File: config.mk
export PLATFORM = asap7
export DESIGN_NAME = motor_ramp_bridge_ctrl
export DESIGN_NICKNAME = d
export VERILOG_FILES = /design/src/rtl/motor_ramp_bridge_ctrl.sv
export SDC_FILE = /design/constraint.sdc
export NUM_CORES = 1
export LEC_CHECK = 0
export ABC_AREA = 1
export ABC_CLOCK_PERIOD_IN_PS = 985
export BUFFER_PORTS_ARGS = -buffer_cell BUFx2_ASAP7_75t_R
export CAP_MARGIN = 20
export CORE_MARGIN = 1
export CORE_UTILIZATION = 60
export CORNER = WC
export CTS_CLUSTER_DIAMETER = 10
export DETAILED_ROUTE_END_ITERATION = 16
export PLACE_DENSITY = 0.81
export RECOVER_POWER = 50
export SETUP_SLACK_MARGIN = 2.0
export SLEW_MARGIN = 20
export SYNTH_ARGS = -nofsm -noshare
export SYNTH_HDL_FRONTEND = slang
export SYNTH_SLANG_ARGS = --single-unit
File: constraint.sdc
# times in ps, capacitances in fF
create_clock -name w5 -period 985 [get_ports w5]
set_input_delay 197 -clock w5 [delete_from_list [all_inputs] [get_ports w5]]
set_output_delay 197 -clock w5 [all_outputs]
set_load 3 [all_outputs]
File: src/rtl/motor_ramp_bridge_ctrl.sv
`default_nettype none
// ============================================================================
// Module      : motor_ramp_bridge_ctrl
// Description : Drives one L298 H-bridge channel. The ENA pin carries a PWM
//               waveform whose duty ramps toward a clamped percent target.
//               IN1/IN2 select the direction. A direction reversal first
//               ramps the duty down to 0. It then holds both direction pins
//               low for a dead time before the bridge runs in the new
//               direction.
// Ports       : w5       - system clock; all logic runs on its rising edge
//               u18      - synchronous active-high reset
//               cmd_duty - target duty in percent; values above 100 clamp
//               cmd_dir  - requested direction (0 forward, 1 reverse)
//               ena      - PWM output to L298 ENA
//               in1      - L298 IN1 (forward drive)
//               in2      - L298 IN2 (reverse drive)
//               cur_duty - duty currently applied, 0..100
//               busy     - high while a reversal is in progress
// Revision    : 1.0 - initial release
// ============================================================================
module motor_ramp_bridge_ctrl #(
   parameter int PRESCALE     = 1000,
   parameter int PWM_STEPS    = 100,
   parameter int RAMP_PERIODS = 4,
   parameter int DEAD_PERIODS = 8
) (
   input  logic       w5,
   input  logic       u18,
   input  logic [7:0] cmd_duty,
   input  logic       cmd_dir,
   output logic       ena,
   output logic       in1,
   output logic       in2,
   output logic [7:0] cur_duty,
   output logic       busy
);

   localparam int c_pre_w  = (PRESCALE > 1)     ? $clog2(PRESCALE)     : 1;
   localparam int c_pwm_w  = (PWM_STEPS > 1)    ? $clog2(PWM_STEPS)    : 1;
   localparam int c_ramp_w = (RAMP_PERIODS > 1) ? $clog2(RAMP_PERIODS) : 1;
   localparam int c_dead_w = (DEAD_PERIODS > 1) ? $clog2(DEAD_PERIODS) : 1;

   localparam logic [c_pre_w-1:0]  c_pre_last  = c_pre_w'(PRESCALE - 1);
   localparam logic [c_pwm_w-1:0]  c_pwm_last  = c_pwm_w'(PWM_STEPS - 1);
   localparam logic [c_ramp_w-1:0] c_ramp_last = c_ramp_w'(RAMP_PERIODS - 1);
   localparam logic [c_dead_w-1:0] c_dead_last = c_dead_w'(DEAD_PERIODS - 1);
   localparam logic [7:0]          c_duty_max  = 8'd100;

   typedef enum logic [1:0] {
      ST_IDLE      = 2'd0,
      ST_RUN       = 2'd1,
      ST_RAMP_DOWN = 2'd2,
      ST_DEAD      = 2'd3
   } state_t;

   state_t              r_state;
   state_t              w_state_nxt;
   logic [c_pre_w-1:0]  r_pre;
   logic [c_pwm_w-1:0]  r_pwm;
   logic [c_ramp_w-1:0] r_ramp;
   logic [c_dead_w-1:0] r_dead;
   logic [7:0]          r_duty;
   logic [7:0]          w_duty_nxt;
   logic                r_dir;
   logic                w_dir_nxt;
   logic                r_ena;
   logic                r_in1;
   logic                r_in2;
   logic                r_busy;

   logic                w_tick;
   logic                w_period_end;
   logic                w_step;
   logic                w_dead_last;
   logic                w_ramp_clr;
   logic [7:0]          w_tgt;
   logic [7:0]          w_pwm_ext;
   logic                w_drive;

   assign w_tgt        = (cmd_duty > c_duty_max) ? c_duty_max : cmd_duty;
   assign w_tick       = (r_pre == c_pre_last);
   assign w_period_end = w_tick && (r_pwm == c_pwm_last);
   assign w_step       = w_period_end && (r_ramp == c_ramp_last);
   assign w_dead_last  = w_period_end && (r_dead == c_dead_last);
   assign w_pwm_ext    = 8'(r_pwm);

   // The ramp counter restarts whenever RUN or RAMP_DOWN is entered.
   // The first duty step in a new state therefore always follows a full
   // RAMP_PERIODS interval.
   assign w_ramp_clr   = (w_state_nxt != r_state) &&
                         ((w_state_nxt == ST_RUN) || (w_state_nxt == ST_RAMP_DOWN));

   // The bridge is driven in RUN and also through RAMP_DOWN. The direction
   // pins therefore keep their RUN values until the duty reaches 0.
   assign w_drive      = (r_state == ST_RUN) || (r_state == ST_RAMP_DOWN);

   // Next-state and next-duty decisions. These only fire at period_end, so
   // every PWM period runs to completion with a constant duty.
   always_comb begin
      w_state_nxt = r_state;
      w_duty_nxt  = r_duty;
      w_dir_nxt   = r_dir;
      if (w_period_end) begin
         case (r_state)
            ST_IDLE: begin
               w_duty_nxt = '0;
               if (w_tgt != 8'd0) begin
                  w_dir_nxt   = cmd_dir;
                  w_state_nxt = ST_RUN;
               end
            end
            ST_RUN: begin
               // A direction change has priority over ramping toward the target.
               if (cmd_dir != r_dir) begin
                  w_state_nxt = (r_duty != 8'd0) ? ST_RAMP_DOWN : ST_DEAD;
               end else if ((r_duty == 8'd0) && (w_tgt == 8'd0)) begin
                  w_state_nxt = ST_IDLE;
               end else if (w_step) begin
                  if (r_duty < w_tgt) begin
                     w_duty_nxt = r_duty + 8'd1;
                  end else if (r_duty > w_tgt) begin
                     w_duty_nxt = r_duty - 8'd1;
                  end
               end
            end
            ST_RAMP_DOWN: begin
               // Once a reversal starts, it completes. The target and the
               // direction request are ignored until DEAD ends.
               if (r_duty == 8'd0) begin
                  w_state_nxt = ST_DEAD;
               end else if (w_step) begin
                  w_duty_nxt = r_duty - 8'd1;
               end
            end
            ST_DEAD: begin
               if (w_dead_last) begin
                  w_dir_nxt   = cmd_dir;
                  w_state_nxt = (w_tgt != 8'd0) ? ST_RUN : ST_IDLE;
               end
            end
            default: begin
               w_state_nxt = ST_IDLE;
            end
         endcase
      end
   end

   always_ff @(posedge w5) begin
      if (u18) begin
         r_state <= ST_IDLE;
         r_pre   <= '0;
         r_pwm   <= '0;
         r_ramp  <= '0;
         r_dead  <= '0;
         r_duty  <= '0;
         r_dir   <= 1'b0;
         r_ena   <= 1'b0;
         r_in1   <= 1'b0;
         r_in2   <= 1'b0;
         r_busy  <= 1'b0;
      end else begin
         r_state <= w_state_nxt;
         r_duty  <= w_duty_nxt;
         r_dir   <= w_dir_nxt;

         // Prescaler and PWM counter free-run in every state.
         r_pre <= w_tick ? '0 : r_pre + c_pre_w'(1);
         if (w_tick) begin
            r_pwm <= (r_pwm == c_pwm_last) ? '0 : r_pwm + c_pwm_w'(1);
         end

         if (w_ramp_clr) begin
            r_ramp <= '0;
         end else if (w_period_end && w_drive) begin
            r_ramp <= (r_ramp == c_ramp_last) ? '0 : r_ramp + c_ramp_w'(1);
         end

         if (r_state != ST_DEAD) begin
            r_dead <= '0;
         end else if (w_period_end) begin
            r_dead <= (r_dead == c_dead_last) ? '0 : r_dead + c_dead_w'(1);
         end

         // Strict compare: duty 0 never asserts ENA. At 100 every count
         // 0..99 is below the duty, so ENA never drops at the wrap.
         r_ena  <= (w_pwm_ext < r_duty);
         r_in1  <= w_drive && !r_dir;
         r_in2  <= w_drive &&  r_dir;
         r_busy <= (r_state == ST_RAMP_DOWN) || (r_state == ST_DEAD);
      end
   end

   assign ena      = r_ena;
   assign in1      = r_in1;
   assign in2      = r_in2;
   assign cur_duty = r_duty;
   assign busy     = r_busy;

endmodule
`default_nettype wire

==> impl_metrics.toml, run 1 <==
[critical_path]
critPathTopFamily = "compound AO/OA/AOI/OAI gates"
critPathBufInv = 2
crit_chain = "BUFx2, NOR2x2, AOI22x1, NAND2x2, NAND2x1, NAND2x1, INVx2, NOR2x2, NAND2x2, OAI21x1, OA21x2, NAND2x1, AOI21x1"
crit_type = "input pin to register"
required_ps = 1044
cp-end-kind = "register"
crit_slowest_cell = "OAI21x1"
crit_fanout = 10
crit_cells = 13
arrival_ps = 659
cp-start-kind = "input pin"
crit_path_frequent_cell = "NAND2x1"
rr_worst_depth = 9
slowest_delay_ps = 80

[drt]
first_iter_violations = 64
detail-route-antenna-nets = 0
vias = 2932
wl_per_cell_um = 1.555
drc_errors = 0
dr_wl_m3_um = 362
wl_m2_um = 272
firstDrtPassIters = 3
vias_per_cell = 6.530
wirelength_um = 698
dr_wl_m4_um = 46

[yosys]
ys.flop_type = "DFFHQNx1"
async_flop_share_pct = 0
synth_fp_nets = 381
yosys_warnings = 1
synth.most_common_cell = "INVx1"
yosysTopAreaCell = "DFFHQNx1"
yosysUniqueCellTypes = 33
synthCells = 370
netlist_area_um2 = 42.44
ys_seq_area_share_pct = 25.42
synth_top_area_share_pct = 25.42
syn_avg_cell_area_um2 = 0.1147
yosys_register_bits = 37
synthTopCellsByCount = "INVx1 (55), NOR2x1 (43), DFFHQNx1 (37), NAND2x1 (37)"
synthTopCellsByArea = "DFFHQNx1 (25%), NOR2x1 (8.9%), NAND2x1 (7.6%)"

[timing]
holdWs_ps = 90.71
worstMarginPinSlew_ps = 156.5
setup_viol = 0
setup_tns_ps = 0
fin_skew_ps = 10.01
finalCritPeriodShare_pct = 60.87
timing.fmax_mhz = 1668
hold_viol_final = 0
rsz0062_at_grt = "false"
drv_slew = 0
min_period_ps = 599.6
max_slew_margin_pct = 51.10

[worst_hold_path]
min_delay_path_depth = 1
min_path_type = "register to register"

[clock_network]
numCtsBuffers = 5
clk_latency_ps = 81
root_buffer = "BUFx2"
cts.sinks = 37
postCtsSetupBuffers = 0
tritoncts = "done"
h-tree-depth = 2
path_clk_slew_ps = 53
hold_buffers = 0
cts_repair_resize_count = 0
clock_path_buffers = 2

[floorplanning]
pin_count = 23
core.rowCount = 30
dieHeight_um = 10.41
dieArea_um2 = 108.4
die_x_um = 10.41
fp.coreArea_um2 = 67.80
start_util_pct = 62.60

[cells_and_area]
fin_cells = 449
diodes = 0
final_core_util_pct = 67.27
areaGrowthSynthToFinish_pct = 7.455
nets = 399
drive_gt1_share_pct = 27.51

[global_route]
grt_overflow_total = 0
m3_usage_pct = 18.07
gr-usage-all-layers_pct = 8.198
grt_max_degree = 15
grt-busiest-layer = "M3"
m4_usage_pct = 1.996
first_global_vias = 2797
gr-usage-m2_pct = 17.21
grt_pass1_wl_um = 1187

[place]
dp_cells = 441
gp_congestion = 0.5688
io_buffers = 22
dpl.hpwl_um = 567

[power_and_ir_drop]
ir_worst_vdd_uv = 725.3
leakagePower_nw = 607.5
p_per_area_nw_per_um2 = 1498

[outcome]
outcome = "complete, no violations"

[job]
maxCapViolations = 0
[worst paths after layout]
| path | from | end | slack, ps |
|---|---|---|---|
| worst max-delay path | cmd_duty[3] | cur_duty[2] | 385 |
| worst min-delay path | r_dir | r_dir | 91 |
| worst max register to register | r_state[1] | cur_duty[1] | 412 |
| worst min register to register | r_dir | r_dir | 91 |
[sequential cells by signal (all words and copies together), names as in the netlist, 2 cells and up]
name      count
r_pre        10
r_dead        3
r_ramp        2
r_pwm         7
cur_duty      8
r_state       2
[metrics by stage]
step / worst slack (ps) / area, um2 / power, mW
after floorplan: 383.9 / 42.44 / 0.04292
after global placement: 314.9 / 44.66 / 0.04439
after detailed placement: 298.7 / 44.66 / 0.04447
after CTS: 387.9 / 45.61 / 0.06859
after global routing: 373.0 / 45.61 / 0.06975
final: 385.4 / 45.61 / 0.06832
[cell type report]
cell class                      instances  area (um2)
Clock buffer                            8      0.9477
Multi-Input combinational cell        264       27.92
Inverter                               58       2.595
Tap cell                               60       1.750
Timing Repair Buffer                   22       1.604
Fill cell                             392       22.19
Sequential cell                        37       10.79
[where the power goes]
group / switching (mW) / internal, mW / total [mW] / leakage, nW
logic: 0.00423 / 0.00290 / 0.00763 / 498
clock network: 0.0119 / 0.0135 / 0.0254 / 16.5
registers: 0.000167 / 0.0350 / 0.0353 / 93.4
total: 0.0163 / 0.0515 / 0.0683 / 607
[metal layers]
layer  vias up  share of wire, %
M1        1219                 -
M2        1583                39
M3         112                52
M4          18               6.6
M5           0               2.3
M6           0                 0
M7           -                 0
[kinds of logic (layout without fill, tap and decap cells)]
kind of cell    count (synthesis)  in the layout  synth area share, %
compound gates                 83             83                21.26
xor+xnor                       18             18                6.802
flops                          37             37                25.42
simple gates                  161            161                37.10
buf+inv                        69             88                8.794
fa+ha+maj                       2              2               0.6183
[layout by cell type, fill, tap and decap left out]
cell type | synthesis | layout
INVx1 | 55 | 55
NOR2x1 | 43 | 43
NAND2x1 | 37 | 37
DFFHQNx1 | 37 | 37
BUFx2 | 6 | 29
AND3x1 | 24 | 24
AOI21x1 | 24 | 24
AND2x2 | 23 | 23
OAI21x1 | 18 | 18
AO21x1 | 17 | 17
OA21x2 | 17 | 17
XOR2x2 | 16 | 16
NOR3x1 | 8 | 8
OR3x1 | 6 | 6
NAND3x1 | 6 | 6
NOR2x2 | 5 | 5
NAND2x2 | 4 | 4
OA211x2 | 3 | 3
INVx2 | 2 | 2
AND4x1 | 2 | 2
XNOR2x2 | 2 | 2
MAJx2 | 2 | 2
AO22x1 | 2 | 2
AND5x1 | 1 | 1
AOI22x1 | 1 | 1
INVx3 | 1 | 1
AND2x4 | 1 | 1
OR2x2 | 1 | 1
OAI22x1 | 1 | 1
BUFx24 | 0 | 1
(Power assumes the default switching activity.)
==> run 2, diff against run 1 <==
--- a/config.mk
+++ b/config.mk
@@ -6,7 +6,7 @@
 export NUM_CORES = 1
 export LEC_CHECK = 0
 export ABC_AREA = 1
-export ABC_CLOCK_PERIOD_IN_PS = 985
+export ABC_CLOCK_PERIOD_IN_PS = 620
 export BUFFER_PORTS_ARGS = -buffer_cell BUFx2_ASAP7_75t_R
 export CAP_MARGIN = 20
 export CORE_MARGIN = 1
==> constraint.sdc (replaced) <==
# times in ps, capacitances in fF
create_clock -name w5 -period 620 [get_ports w5]
set_input_delay 124 -clock w5 [delete_from_list [all_inputs] [get_ports w5]]
set_output_delay 124 -clock w5 [all_outputs]
set_load 3 [all_outputs]
==> run 2 against run 1 <==
Sequential share of layout area decreased by 0.24 points. Final area increased by 1.0%. Global-route usage barely moved. Via count is 0.99% lower. Largest cell class unchanged. Critical path type unchanged. Worst hold slack lost 20 ps. Sequential power grew 59%.
==> impl_metrics.toml, run 2 (synthesis results as in run 1) <==
[outcome]
outcome = "complete, no violations"

[critical_path]
crit_fanout = 10
critPathLaunch = "cmd_duty[3]"
crit_type = "input pin to register"
arrival_ps = 578
r2r_start = "r_pre[0]"
crit_slowest_cell = "OAI21x1"
crit_chain = "BUFx2, NOR2x2, AOI22x1, NAND2x2, NAND2x1, NAND2x1, INVx2, NOR2x2, NAND2x2, OAI21x1, OA21x2, NAND2x1, AOI21x1"
cp-start-kind = "input pin"
required_ps = 679
cp-end-kind = "register"
slowest_delay_ps = 76
crit_path_frequent_cell = "NAND2x1"

[drt]
firstDrtPassIters = 3
wl_m2_um = 278
drc_errors = 0
vias_per_cell = 6.380
dr_wl_m3_um = 362
first_iter_violations = 39
vias = 2903
wirelength_um = 700
wl_per_cell_um = 1.538
dr_wl_m4_um = 42
detail-route-antenna-nets = 0

[floorplanning]
die_x_um = 10.41
dieHeight_um = 10.41
start_util_pct = 62.60
dieArea_um2 = 108.4
pin_count = 23
core.rowCount = 30
fp.coreArea_um2 = 67.80

[timing]
setup_tns_ps = 0
timing.fmax_mhz = 1926
worstMarginPinSlew_ps = 149.7
max_slew_margin_pct = 53.23
setup_viol = 0
fin_skew_ps = 8.672
drv_slew = 0
finalCritPeriodShare_pct = 83.76
min_period_ps = 519.3
rsz0062_at_grt = "false"
hold_viol_final = 0
layout_setup_ws_ps = 100.7

[power_and_ir_drop]
p_switching_mw = 0.02772
pwr-share-seq_pct = 51.3
p_sw_share_pct = 25.36
leakagePower_nw = 618.3
ir_worst_vdd_uv = 1032
clkPwrFrac_pct = 37.9
pwr-share-comb_pct = 10.9
p_per_area_nw_per_um2 = 2372
intPower_mw = 0.08097
p_total_mw = 0.1093

[cells_and_area]
drive_gt1_share_pct = 28.61
fin_cells = 455
layout_common_cells = "INVx1 (55), NOR2x1 (43), NAND2x1 (37), DFFHQNx1 (37), BUFx2 (33)"
nets = 405
largest_reg_flops = 10
largest_register = "r_pre"
areaGrowthSynthToFinish_pct = 8.555
diodes = 0
layout_commonest_cell = "INVx1"

[global_route]
m4_usage_pct = 1.515
gr-usage-all-layers_pct = 8.176
grt_overflow_total = 0
grt-busiest-layer = "M2"
gr-usage-m2_pct = 18.42
grt_max_degree = 15
m3_usage_pct = 17.36
first_global_vias = 2717
grt_pass1_wl_um = 1174

[clock_network]
clk_latency_ps = 82
clock_path_buffers = 2
root_buffer = "BUFx2"
hold_buffers = 0
cts_repair_resize_count = 0
cts.sinks = 37
h-tree-depth = 2
numCtsBuffers = 5
tritoncts = "done"
path_clk_slew_ps = 59
postCtsSetupBuffers = 0

[place]
io_buffers = 22
dpl.hpwl_um = 568.8
dp_slack_ps = 10.88
dp_cells = 447
gp_congestion = 0.5789

[job]
maxCapViolations = 0

[worst_hold_path]
holdCritStartpoint = "cmd_dir"
min_path_type = "input pin to register"
run 2: cell types whose count changed in the layout (fill, tap and decap cells not counted):
cell	before	now
INVx5	0	1
BUFx2	29	33
INVx3	1	2
run 2: metal layers:
metal  share of wire [%]  vias up
M6                     0        0
M4                   6.0       18
M5                   2.4        0
M3                    52      111
M7                     0        -
M2                    40     1543
M1                     -     1231
run 2: worst paths after layout:
check / slack [ps] / to / depth (start not counted)
hold / removal: 71 / r_dir / 3
setup / recovery: 101 / cur_duty[2] / 13
hold reg to reg: 94 / r_dir / 1
setup reg to reg: 102 / cur_duty[1] / 11
run 2: stage by stage:
step	instance area (um2)	utilization, %	hold slack (ps)
2_1_floorplan	42.44	-	87.73
3_3_place_gp	45.10	66.52	90.62
3_5_place_dp	45.10	66.52	94.42
4_1_cts	46.07	67.96	70.19
5_1_grt	46.07	67.96	65.90
6_report	46.07	67.96	71.00
run 2: power by group through the flow:
stage | clock network (mW) | logic [mW] | registers, mW
3_3_place_gp | 0 | 0.0119 | 0.0584
5_1_grt | 0.0431 | 0.0125 | 0.0561
4_1_cts | 0.0417 | 0.0120 | 0.0560
6_report | 0.0414 | 0.0119 | 0.0560
2_1_floorplan | 0 | 0.00941 | 0.0584
3_5_place_dp | 0 | 0.0120 | 0.0584
run 2: worst max-delay path: cells and delay by family:
kind	cells	cell delay [ps]
AO/OA/AOI/OAI	4	204
buffers and inverters	2	61
AND/OR/NAND/NOR	7	184
run 2: final cells by class:
type                            instances  area [um2]
Clock inverter                          2      0.1750
Fill cell                             397       21.72
Inverter                               58       2.595
Multi-Input combinational cell        264       27.92
Timing Repair Buffer                   28       2.041
Tap cell                               60       1.750
Sequential cell                        37       10.79
Clock buffer                            6      0.8019
